File: src/rtl/mgt_01_divide_unit_pkg.sv
// Shared types and widths for the divide unit.
// Covers the functional-unit status, the RV32M divide opcodes and the divider FSM.
package mgt_01_divide_unit_pkg;

    localparam int unsigned XLEN = 32;

    typedef enum logic {
        FREE,
        BUSY
    } fu_state_e;

    typedef enum logic [1:0] {
        DIV_,
        DIVU_,
        REM_,
        REMU_
    } div_ops_e;

    typedef enum logic [2:0] {
        IDLE,
        PREP,
        DIVIDE,
        FIXUP,
        DONE
    } div_fsm_e;

endpackage

File: src/rtl/mgt_01_divide_unit.sv
// Iterative radix-2 restoring divider for DIV/DIVU/REM/REMU.
// It retires one quotient bit per enabled cycle and short-circuits divide-by-zero and signed overflow.
module mgt_01_divide_unit #(
    parameter int unsigned XLEN = mgt_01_divide_unit_pkg::XLEN
) (
    input  logic                                clk_i,
    input  logic                                rst_n_i,
    input  logic                                clk_en_i,
    input  logic [XLEN-1:0]                     dividend_i,
    input  logic [XLEN-1:0]                     divisor_i,
    input  mgt_01_divide_unit_pkg::div_ops_e    operation_i,
    input  logic                                data_valid_i,
    output logic [XLEN-1:0]                     result_o,
    output logic                                data_valid_o,
    output logic                                divide_by_zero_o,
    output mgt_01_divide_unit_pkg::fu_state_e   fu_state_o
);
    import mgt_01_divide_unit_pkg::*;

    localparam int unsigned CntW = (XLEN > 1) ? $clog2(XLEN) : 1;
    localparam logic [XLEN-1:0] MinNeg = {1'b1, {(XLEN-1){1'b0}}};

    div_fsm_e        r_state, w_state_next;
    div_ops_e        r_op, w_op_next;
    logic [XLEN-1:0] r_dividend, w_dividend_next;
    logic [XLEN-1:0] r_divisor, w_divisor_next;
    logic [XLEN-1:0] r_quo, w_quo_next;
    logic [XLEN-1:0] r_rem, w_rem_next;
    logic [XLEN-1:0] r_result, w_result_next;
    logic [CntW-1:0] r_cnt, w_cnt_next;
    logic            r_q_neg, w_q_neg_next;
    logic            r_r_neg, w_r_neg_next;
    logic            r_dbz, w_dbz_next;

    logic            w_signed, w_is_rem, w_dvd_neg, w_dvs_neg;
    logic [XLEN-1:0] w_dvd_abs, w_dvs_abs;
    logic [XLEN:0]   w_shift, w_trial;

    assign w_signed  = (r_op == DIV_) || (r_op == REM_);
    assign w_is_rem  = (r_op == REM_) || (r_op == REMU_);
    assign w_dvd_neg = w_signed & r_dividend[XLEN-1];
    assign w_dvs_neg = w_signed & r_divisor[XLEN-1];
    assign w_dvd_abs = w_dvd_neg ? -r_dividend : r_dividend;
    assign w_dvs_abs = w_dvs_neg ? -r_divisor : r_divisor;

    // The partial remainder is always below the divisor, so only the trial needs the extra bit.
    assign w_shift = {r_rem, r_quo[XLEN-1]};
    assign w_trial = w_shift - {1'b0, r_divisor};

    always_comb begin
        w_state_next    = r_state;
        w_op_next       = r_op;
        w_dividend_next = r_dividend;
        w_divisor_next  = r_divisor;
        w_quo_next      = r_quo;
        w_rem_next      = r_rem;
        w_result_next   = r_result;
        w_cnt_next      = r_cnt;
        w_q_neg_next    = r_q_neg;
        w_r_neg_next    = r_r_neg;
        w_dbz_next      = r_dbz;
        unique case (r_state)
            IDLE: begin
                if (data_valid_i) begin
                    w_op_next       = operation_i;
                    w_dividend_next = dividend_i;
                    w_divisor_next  = divisor_i;
                    w_state_next    = PREP;
                end
            end
            PREP: begin
                if (r_divisor == '0) begin
                    w_result_next = w_is_rem ? r_dividend : '1;
                    w_dbz_next    = 1'b1;
                    w_state_next  = DONE;
                end else if (w_signed && r_dividend == MinNeg && r_divisor == '1) begin
                    w_result_next = w_is_rem ? '0 : MinNeg;
                    w_dbz_next    = 1'b0;
                    w_state_next  = DONE;
                end else begin
                    w_rem_next     = '0;
                    w_quo_next     = w_dvd_abs;
                    w_divisor_next = w_dvs_abs;
                    w_q_neg_next   = w_dvd_neg ^ w_dvs_neg;
                    w_r_neg_next   = w_dvd_neg;
                    w_cnt_next     = CntW'(XLEN - 1);
                    w_state_next   = DIVIDE;
                end
            end
            DIVIDE: begin
                if (!w_trial[XLEN]) begin
                    w_rem_next = w_trial[XLEN-1:0];
                    w_quo_next = {r_quo[XLEN-2:0], 1'b1};
                end else begin
                    w_rem_next = w_shift[XLEN-1:0];
                    w_quo_next = {r_quo[XLEN-2:0], 1'b0};
                end
                if (r_cnt == '0) begin
                    w_state_next = FIXUP;
                end else begin
                    w_cnt_next = r_cnt - 1'b1;
                end
            end
            FIXUP: begin
                if (w_is_rem) begin
                    w_result_next = r_r_neg ? -r_rem : r_rem;
                end else begin
                    w_result_next = r_q_neg ? -r_quo : r_quo;
                end
                w_dbz_next   = 1'b0;
                w_state_next = DONE;
            end
            DONE: begin
                w_state_next = IDLE;
            end
            default: begin
                w_state_next = IDLE;
            end
        endcase
    end

    always_ff @(posedge clk_i or negedge rst_n_i) begin
        if (!rst_n_i) begin
            r_state    <= IDLE;
            r_op       <= DIV_;
            r_dividend <= '0;
            r_divisor  <= '0;
            r_quo      <= '0;
            r_rem      <= '0;
            r_result   <= '0;
            r_cnt      <= '0;
            r_q_neg    <= 1'b0;
            r_r_neg    <= 1'b0;
            r_dbz      <= 1'b0;
        end else if (clk_en_i) begin
            r_state    <= w_state_next;
            r_op       <= w_op_next;
            r_dividend <= w_dividend_next;
            r_divisor  <= w_divisor_next;
            r_quo      <= w_quo_next;
            r_rem      <= w_rem_next;
            r_result   <= w_result_next;
            r_cnt      <= w_cnt_next;
            r_q_neg    <= w_q_neg_next;
            r_r_neg    <= w_r_neg_next;
            r_dbz      <= w_dbz_next;
        end
    end

    assign result_o         = r_result;
    assign divide_by_zero_o = r_dbz;
    assign data_valid_o     = (r_state == DONE);
    assign fu_state_o       = (r_state == IDLE) ? FREE : BUSY;

endmodule

File: config.mk
export PLATFORM = asap7
export DESIGN_NAME = mgt_01_divide_unit
export DESIGN_NICKNAME = d
export VERILOG_FILES = /design/src/rtl/mgt_01_divide_unit_pkg.sv /design/src/rtl/mgt_01_divide_unit.sv
export SDC_FILE = /design/constraint.sdc
export NUM_CORES = 1
export LEC_CHECK = 0
export BUFFER_PORTS_ARGS = -buffer_cell BUFx2_ASAP7_75t_R
export CELL_PAD_IN_SITES_DETAIL_PLACEMENT = 1
export CELL_PAD_IN_SITES_GLOBAL_PLACEMENT = 1
export CORE_ASPECT_RATIO = 1.25
export CORE_MARGIN = 2
export CORE_UTILIZATION = 54
export CORNER = WC
export DETAILED_ROUTE_END_ITERATION = 8
export HOLD_SLACK_MARGIN = 3.0
export PLACE_DENSITY = 0.89
export SLEW_MARGIN = 20
export SYNTH_ARGS = -nofsm -noshare
export SYNTH_HDL_FRONTEND = slang
export SYNTH_SLANG_ARGS = --single-unit
File: constraint.sdc
# times in ps, capacitances in fF
create_clock -name clk_i -period 1730 [get_ports clk_i]
set_input_delay 519 -clock clk_i [delete_from_list [all_inputs] [get_ports clk_i]]
set_output_delay 519 -clock clk_i [all_outputs]
set_load 0.5 [all_outputs]
==> metrics.txt, run 1 <==
status complete, no violations; max_slew headroom 25.7%; Yosys reg bits 173; Cells after Synth 1631; Top Ports around 110; sequential element share of the synthesized area 30.8%; clock sinks 173; CTS tree done; ant diodes 0; DR DRC count 0; total CTS buffers 17; syn avg cell area approximately 0.13 um2; final setup vio count 0; count leader, synth AO21x1; Die Wd 21.8 um; first-pass GRT wire length roughly 8.4 mm; htree depth 4; Clock Pin Slew Worst Setup and Hold Paths roughly 23 ps; FFs w/ async S/R, synth 100%; Area after DPL 222 um2; biggest area consumer among synthesized cells DFFASRHQNx1; Design Area, Final 229 um2; core area between 300 and 400 um2; top cells by count, synth AO21x1, DFFASRHQNx1, INVx1; RePlAce Congestion 0.617; crit path max fanout 25; Tcrit/Tclk final 54.0%; total global routing overflow 0; crit end category flop; Max Freq between 1000 and 1500 MHz; drt wl/cell 2.78 um; Final Slew Violations 0; Yosys top cell area share between 30% and 40%; final total power 0.739 mW; Yosys cell types 54; antenna viol nets, final 0; DRT iter0 DRCs about 370; top_reg_cell synth DFFASRHQNx1; Setup CP Type flop to flop; Pwr per Cell Area roughly 3200 mW/mm2; busiest layer in global routing M3; Worst EP required 1811 ps; row count 81; clock tree buffer depth 2; final setup skew 14.2 ps; M3 GRT Util between 20% and 30%; post-layout util 59.2%; Via Count 16437; gr usage total 11.3%; M4 usage a little under 3%; iteration count of the initial detailed-routing pass 4; initial cell density of the core 55.0%; vias in the first global route roughly 15000; Post-CTS Setup Repair Bufs 0; largest cells by area after synthesis DFFASRHQNx1, AO21x1, XNOR2x2; total die area roughly 570 um2; nets about 1900; Worst Hold Class flop to flop; worst skew pair latency 123 ps; RSZ-0062 raised after global routing no; CTS root buf BUFx8; WL final 5.49 mm; Critical Path AT 1015 ps; proportion of layout cells with a drive suffix above 1 31.4%; Port Buf Inserts 104; vias per cell between 8 and 9; Max VDD drop 1270 uV; Synth Warn # 1; Hold Fails Final Rpt 0; largest net degree at the start of global routing 73; CP startpoint kind flop; Slew @ Worst Pin about 240 ps; Final TNS setup 0 ps; number of fill cells 2886; Die Y 26.2 um; post-cts resize count 0; detailed placer's ending HPWL 4.09 mm; min cycle time layout 934 ps; Max-Cap Viols 0; M2 GRT Util about a quarter; Layout area overhead 7.55%; static leakage 2390 nW; Cell Area, Synth between 200 and 250 um2; CTS Hold Bufs 0
cell families after synthesis:
logic type,Yosys count,share of synthesized area (%)
XOR/XNOR,146,11.0
AND/OR/NAND/NOR,441,19.1
flip-flops,173,30.8
other,1,0.0205
adder cells (fa/ha/maj),21,1.33
buffers and inverters,316,9.60
AO/OA/AOI/OAI,533,28.2
final cells by class:
| class | count | area (um2) | share of cell area [%] |
|---|---|---|---|
| inverters | 164 | 7.35 | 3.21 |
| repair buffers | 129 | 10.1 | 4.43 |
| multi-input cells | 1141 | 127 | 55.4 |
| flip-flops and latches | 173 | 65.6 | 28.6 |
| well taps | 162 | 4.72 | 2.06 |
| tie cells | 173 | 7.57 | 3.30 |
| clock buffers | 20 | 5.76 | 2.51 |
| clock inverters | 11 | 1.05 | 0.458 |
state kept, by name (all words and copies together), names as in the netlist:
name / count
divide_by_zero_o: 1
r_q_neg: 1
r_dividend: 32
r_op: 2
r_state: 3
r_divisor: 32
r_cnt: 5
r_rem: 32
r_quo: 32
result_o: 32
r_r_neg: 1
cell usage in the layout, fill, tap and decap left out, types with 31 or more instances in the layout:
| master | instances |
|---|---|
| NOR2x1 | 56 |
| AO21x1 | 223 |
| AND3x1 | 97 |
| NAND2x1 | 56 |
| INVx1 | 155 |
| XNOR2x2 | 118 |
| TIEHIx1 | 173 |
| OA211x2 | 36 |
| OR3x1 | 51 |
| BUFx2 | 121 |
| OA21x2 | 38 |
| AND2x2 | 88 |
| AO221x1 | 31 |
| DFFASRHQNx1 | 173 |
| AOI21x1 | 33 |
| OAI21x1 | 50 |
| AND4x1 | 34 |
power breakdown:
part / switching, mW / leakage (nW) / internal (mW)
clock network: 0.0417 / 143 / 0.0586
registers: 0.0698 / 391 / 0.141
logic: 0.191 / 1860 / 0.235
total: 0.302 / 2390 / 0.435
per-layer routing:
metal	share of wire, %	wire [um]
M2	35	1890
M5	1.9	102
M4	10	546
M3	54	2940
M6	0	0
M7	0	0
worst max-delay path, stage by stage (launching register included):
cell	delay, ps
DFFASRHQNx1	145
INVx1	51
NAND2x1	27
FAx1	46
INVx1	27
MAJx2	49
AO221x1	51
AO21x2	43
AO21x2	44
AND3x2	37
OA21x2	57
NOR2x2	81
BUFx2	125
OR3x1	51
AO32x1	35
path summary, 6_finish.rpt:
path | from | cells past startpoint | end | slack, ps
setup / recovery | r_divisor[0]$_DFFE_PN0P_ | 14 | r_rem[22]$_DFFE_PN0P_ | 796
hold reg to reg | result_o[30]$_DFFE_PN0P_ | 1 | result_o[30]$_DFFE_PN0P_ | 85
min in group asynchronous | rst_n_i | 1 | r_dividend[8]$_DFFE_PN0P_ | 409
setup reg to reg | r_divisor[0]$_DFFE_PN0P_ | 14 | r_rem[22]$_DFFE_PN0P_ | 796
max in group asynchronous | rst_n_i | 3 | r_quo[31]$_DFFE_PN0P_ | 944
hold / removal | result_o[30]$_DFFE_PN0P_ | 1 | result_o[30]$_DFFE_PN0P_ | 85
metrics by stage:
step | setup slack [ps] | hold WS [ps] | cells
floorplan | 910 | 79.6 | 1803
global placement | 787 | 82.2 | 1938
detailed placement | 776 | 85.1 | 1938
CTS | 802 | 85.5 | 1969
global route | 777 | 87.8 | 1973
finish | 796 | 85.3 | 1973
Power figures use the tool's default switching activity.
==> run 2: changes to the inputs <==
CORE_UTILIZATION = 50   (was 54)
PLACE_DENSITY = 0.83   (was 0.89)
clock period = 887 ps   (was 1730 ps; I/O delays follow)
==> metrics.txt, run 2 (synthesized netlist as in run 1, its figures left out) <==
Critical Path AT 848 ps (was 1015 ps); Sequential Area 65.6 um2 (unchanged); DR DRC count 0 (unchanged); Max VDD drop 2010 uV (was 1270 uV); Final Slew Violations 0 (unchanged); crit path max fanout 21 (was 25); Top Ports 105 (unchanged); Final TNS setup 0 ps (unchanged); crit end category flop (unchanged); number of fill cells 2989 (was 2886); Hold Fails Final Rpt 0 (unchanged); vias in the first global route 15252 (was 15099); post-cts resize count 0 (unchanged); Clock Pin Slew Worst Setup and Hold Paths 21 ps (was 23 ps); Port Buf Inserts 104 (unchanged); Multi-input gate area 127 um2 (unchanged); Max Freq 1300 MHz (was 1070 MHz); CP startpoint kind flop (unchanged); worst path cell trace FAx1, INVx1, MAJx2, AO221x1, AO21x2, AO21x2, AND3x2, OA21x2, NOR2x2, BUFx5, OR3x1, AO32x1 (was INVx1, NAND2x1, FAx1, INVx1, MAJx2, AO221x1, AO21x2, AO21x2, AND3x2, OA21x2, NOR2x2, BUFx2, OR3x1, AO32x1); clock sinks 173 (unchanged); worst skew pair latency 119 ps (was 123 ps); Via Count 16448 (was 16437); Post-CTS Setup Repair Bufs 0 (unchanged); most frequent cells in the layout AO21x1, DFFASRHQNx1, TIEHIx1 (unchanged); max_slew headroom 26.8% (was 25.7%); largest net degree at the start of global routing 68 (was 73); antenna viol nets, final 0 (unchanged); row count 84 (was 81); Comb power frac 58.7% (was 57.9%); Tcrit/Tclk final 86.5% (was 54.0%); initial cell density of the core 51.0% (was 55.0%); RePlAce Congestion 0.642 (was 0.617); iteration count of the initial detailed-routing pass 4 (unchanged); vias per cell 8.24 (was 8.33); Worst Hold Class flop to flop (unchanged); gr usage total 10.7% (was 11.3%); first-pass GRT wire length 8.41 mm (was 8.35 mm); clock group share of total power 13.4% (was 13.6%); Seq pwr share 27.9% (was 28.5%); WL final 5.56 mm (was 5.49 mm); total die area 608 um2 (was 571 um2); delay-heaviest family, CP compound AO/OA/AOI/OAI gates (unchanged); Layout area overhead 8.13% (was 7.55%); Slew @ Worst Pin 234 ps (was 238 ps); total global routing overflow 0 (unchanged); post-layout util 55.2% (was 59.2%); detailed placer's ending HPWL 4.24 mm (was 4.09 mm); CTS Hold Bufs 0 (unchanged); slowest stage delay, CP 133 ps (was 145 ps); final setup skew 9.96 ps (was 14.2 ps); Worst EP required 967 ps (was 1811 ps); RSZ-0062 raised after global routing no (unchanged); htree depth 4 (unchanged); P_int 0.851 mW (was 0.435 mW); commonest non-fill, non-tap cell in the layout AO21x1 (unchanged); clock tree buffer depth 2 (unchanged); drt wl/cell 2.79 um (was 2.78 um); Sw Pwr 0.591 mW (was 0.302 mW); Sw Share 40.9% (about the same); Die Wd 22.5 um (was 21.8 um); Worst Hold Slack 83.2 ps (was 85.3 ps); total CTS buffers 17 (unchanged); static leakage 2410 nW (was 2390 nW); Pwr per Cell Area 6270 mW/mm2 (was 3220 mW/mm2); CTS tree done (unchanged); DRT iter0 DRCs 428 (was 374); nets 1888 (was 1870); CP Buf/Inv Count 2 (was 3); final setup vio count 0 (unchanged); reg-to-reg slack, setup 120 ps (was 796 ps); CTS root buf BUFx8 (unchanged); min cycle time layout 767 ps (was 934 ps); Die Y 27.1 um (was 26.2 um); status complete, no violations (unchanged); core area 418 um2 (was 387 um2); Setup CP Type flop to flop (unchanged); ant diodes 0 (unchanged); proportion of layout cells with a drive suffix above 1 32.0% (was 31.4%); Max-Cap Viols 0 (unchanged); cell mode on critical path AO21x2; final total power 1.44 mW (was 0.739 mW); worst-path cell with the longest stage delay DFFASRHQNx1 (unchanged)
==> run 2: cell count changes in the layout (fill, tap and decap cells not counted), sizes merged <==
cell / change
BUF: +19
INV: -2
==> run 2: routing by layer <==
metal | global-route usage [%] | routed length (um) | up-vias
M1 | - | - | 5934
M2 | 23.4 | 2020 | 9495
M3 | 23.7 | 2940 | 922
M4 | 2.20 | 469 | 97
M5 | 2.45 | 123 | 0
M6 | 0 | 0 | 0
M7 | 0 | 0 | -
==> run 2: per-stage QoR <==
step	cell area, um2	setup slack [ps]	instances
2_1_floorplan	221	184	1803
3_3_place_gp	223	144	1962
3_5_place_dp	223	134	1962
4_1_cts	230	127	1992
5_1_grt	230	102	1996
6_report	230	120	1996
==> run 2: power by group through the flow <==
stage	Combinational, mW	Clock [mW]	Sequential (mW)
3_3_place_gp	0.825	0	0.404
4_1_cts	0.841	0.195	0.404
6_report	0.848	0.194	0.402
5_1_grt	0.884	0.201	0.410
2_1_floorplan	0.784	0	0.346
3_5_place_dp	0.837	0	0.407
==> run 2: final timing paths <==
check                                          from                          to  depth (start not counted)
min in group asynchronous                   rst_n_i  r_dividend[10]$_DFFE_PN0P_                          1
hold reg to reg            result_o[10]$_DFFE_PN0P_    result_o[10]$_DFFE_PN0P_                          1
setup reg to reg           r_divisor[1]$_DFFE_PN0P_       r_rem[25]$_DFFE_PN0P_                         12
hold / removal             result_o[10]$_DFFE_PN0P_    result_o[10]$_DFFE_PN0P_                          1
max in group asynchronous                   rst_n_i       r_rem[23]$_DFFE_PN0P_                          2
setup / recovery           r_divisor[1]$_DFFE_PN0P_       r_rem[25]$_DFFE_PN0P_                         12
==> run 2: area by class of cell <==
class / count / area share, %
well taps: 168 / 2.13
repair buffers: 147 / 4.90
clock buffers: 21 / 2.59
inverters: 164 / 3.19
multi-input cells: 1141 / 55.1
flip-flops and latches: 173 / 28.5
clock inverters: 9 / 0.323
tie cells: 173 / 3.28
==> run 3: changes to the inputs <==
clock period = 790 ps   (was 887 ps; I/O delays follow)
==> metrics.txt, run 3 (synthesized netlist as in run 1, its figures left out) <==
status complete, no violations (unchanged); number of fill cells 3025 (was 2989); Hold Fails Final Rpt 0 (unchanged); Setup CP Type flop to flop (unchanged); WL M2 1.99 mm (was 2.02 mm); worst skew pair latency 118 ps (was 119 ps); Port Buf Inserts 104 (unchanged); P_int 0.962 mW (was 0.851 mW); most frequent cells in the layout AO21x1, DFFASRHQNx1, TIEHIx1 (unchanged); row count 84 (unchanged); Slew @ Worst Pin 244 ps (was 234 ps); final setup skew 9.79 ps (was 9.96 ps); Die Wd 22.5 um (unchanged); Comb power frac 59.9% (was 58.7%); reg-to-reg startpoint r_divisor[24]$_DFFE_PN0P_ (was r_divisor[1]$_DFFE_PN0P_); Area after DPL 227 um2 (was 223 um2); worst path cell trace AND4x1, AND4x1, AND3x1, AND3x1, AO21x1, AND2x2, OA21x2, BUFx2, AND3x1, AOI21x1 (was FAx1, INVx1, MAJx2, AO221x1, AO21x2, AO21x2, AND3x2, OA21x2, NOR2x2, BUFx5, OR3x1, AO32x1); vias in the first global route 15383 (was 15252); final total power 1.63 mW (was 1.44 mW); min cycle time layout 748 ps (was 767 ps); total die area 608 um2 (unchanged); Seq pwr share 26.7% (was 27.9%); Critical Path AT 851 ps (was 848 ps); Pwr per Cell Area 7000 mW/mm2 (was 6270 mW/mm2); static leakage 2470 nW (was 2410 nW); Final Slew Violations 0 (unchanged); Tcrit/Tclk final 94.7% (was 86.5%); slowest stage delay, CP 145 ps (was 133 ps); Max Freq 1340 MHz (was 1300 MHz); clock group share of total power 13.4% (about the same); Die Y 27.1 um (unchanged); initial cell density of the core 51.0% (unchanged); CP startpoint r_divisor[24]$_DFFE_PN0P_ (was r_divisor[1]$_DFFE_PN0P_); Clock Pin Slew Worst Setup and Hold Paths 21 ps (about the same); Via Count 16598 (was 16448); Final TNS setup 0 ps (unchanged); post-cts resize count 0 (unchanged); crit path capture result_o[6]$_DFFE_PN0P_ (was r_rem[25]$_DFFE_PN0P_); WL final 5.61 mm (was 5.56 mm); total global routing overflow 0 (unchanged); commonest non-fill, non-tap cell in the layout AO21x1 (unchanged); Sw Pwr 0.669 mW (was 0.591 mW); ant diodes 0 (unchanged); Layout area overhead 9.56% (was 8.13%); Top Ports 105 (unchanged); Design Area, Final 234 um2 (was 230 um2); Post-CTS Setup Repair Bufs 0 (unchanged); CTS tree done (unchanged); antenna viol nets, final 0 (unchanged); htree depth 4 (unchanged); DR DRC count 0 (unchanged); worst-path cell with the longest stage delay DFFASRHQNx1 (unchanged); Worst Hold Slack 84.8 ps (was 83.2 ps); reg-to-reg slack, setup 42 ps (was 120 ps); Worst Hold Class flop to flop (unchanged); vias per cell 8.17 (was 8.24); proportion of layout cells with a drive suffix above 1 33.3% (was 32.0%); iteration count of the initial detailed-routing pass 4 (unchanged); crit path max fanout 25 (was 21); nets 1923 (was 1888); gr usage total 10.9% (was 10.7%); RePlAce Congestion 0.642 (about the same); DR WL M4 500 um (was 469 um); RSZ-0062 raised after global routing no (unchanged); core area 418 um2 (unchanged); CTS root buf BUFx8 (unchanged); clock tree buffer depth 2 (unchanged); DR WL M3 3.00 mm (was 2.94 mm); R2R cell count 10 (was 12); first-pass GRT wire length 8.57 mm (was 8.41 mm); Worst EP required 893 ps (was 967 ps); cell mode on critical path AND3x1 (was AO21x2); Sw Share 40.9% (about the same); Max VDD drop 2170 uV (was 2010 uV); total CTS buffers 17 (unchanged); detailed placer's ending HPWL 4.32 mm (was 4.24 mm); final setup vio count 0 (unchanged); crit end category flop (unchanged); DRT iter0 DRCs 389 (was 428); DR top layer M7 (was M5); WHS Path Cells 1 (unchanged); CTS Hold Bufs 0 (unchanged); largest net degree at the start of global routing 77 (was 68); CP startpoint kind flop (unchanged); drt wl/cell 2.76 um (was 2.79 um); clock sinks 173 (unchanged); r2r endpoint result_o[6]$_DFFE_PN0P_ (was r_rem[25]$_DFFE_PN0P_); max_slew headroom 23.9% (was 26.8%); Max-Cap Viols 0 (unchanged)
[run 3: worst min-delay path by stage]
stage          slack, ps                 start                    to
3_3_place_gp          84  r_cnt[3]$_DFFE_PN0P_  r_cnt[3]$_DFFE_PN0P_
2_1_floorplan         80  r_cnt[3]$_DFFE_PN0P_  r_cnt[3]$_DFFE_PN0P_
5_1_grt               88  r_cnt[3]$_DFFE_PN0P_  r_cnt[3]$_DFFE_PN0P_
3_5_place_dp          82  r_cnt[3]$_DFFE_PN0P_  r_cnt[3]$_DFFE_PN0P_
6_report              85  r_cnt[3]$_DFFE_PN0P_  r_cnt[3]$_DFFE_PN0P_
4_1_cts               84  r_cnt[3]$_DFFE_PN0P_  r_cnt[3]$_DFFE_PN0P_
[run 3: layer usage]
layer | vias to the layer above | GRT usage, %
M1 | 6004 | -
M2 | 9525 | 23.7
M3 | 974 | 24.3
M4 | 89 | 2.24
M5 | 3 | 2.39
M6 | 3 | 0
M7 | - | 0
[run 3: layout make-up]
type	instances	area (um2)	area share, %
clock inverters	11	1.24	0.531
flip-flops and latches	173	65.6	28.1
well taps	168	4.90	2.10
tie cells	173	7.57	3.24
multi-input cells	1141	127	54.4
clock buffers	20	5.76	2.47
repair buffers	182	14.1	6.02
inverters	164	7.35	3.15
[run 3: stage by stage]
step	std cells	util, %	setup slack [ps]
finish	2032	55.9	42.0
global route	2032	55.9	25.9
CTS	2032	55.9	47.7
detailed placement	2001	54.2	55.9
global placement	1999	54.2	68.4
floorplan	1803	-	87.3
[run 3: worst max-delay path, delay by kind of cell (launching register included)]
family          cells  cell delay (ps)
compound gates      3              156
buf+inv             1               76
flops               1              145
simple gates        6              346
[run 3: power by group through the flow]
stage	Sequential [mW]	Clock, mW	Combinational (mW)
final	0.437	0.218	0.979
after CTS	0.435	0.220	0.973
after floorplan	0.388	0	0.880
after detailed placement	0.438	0	0.969
after global routing	0.444	0.227	1.02
after global placement	0.436	0	0.953
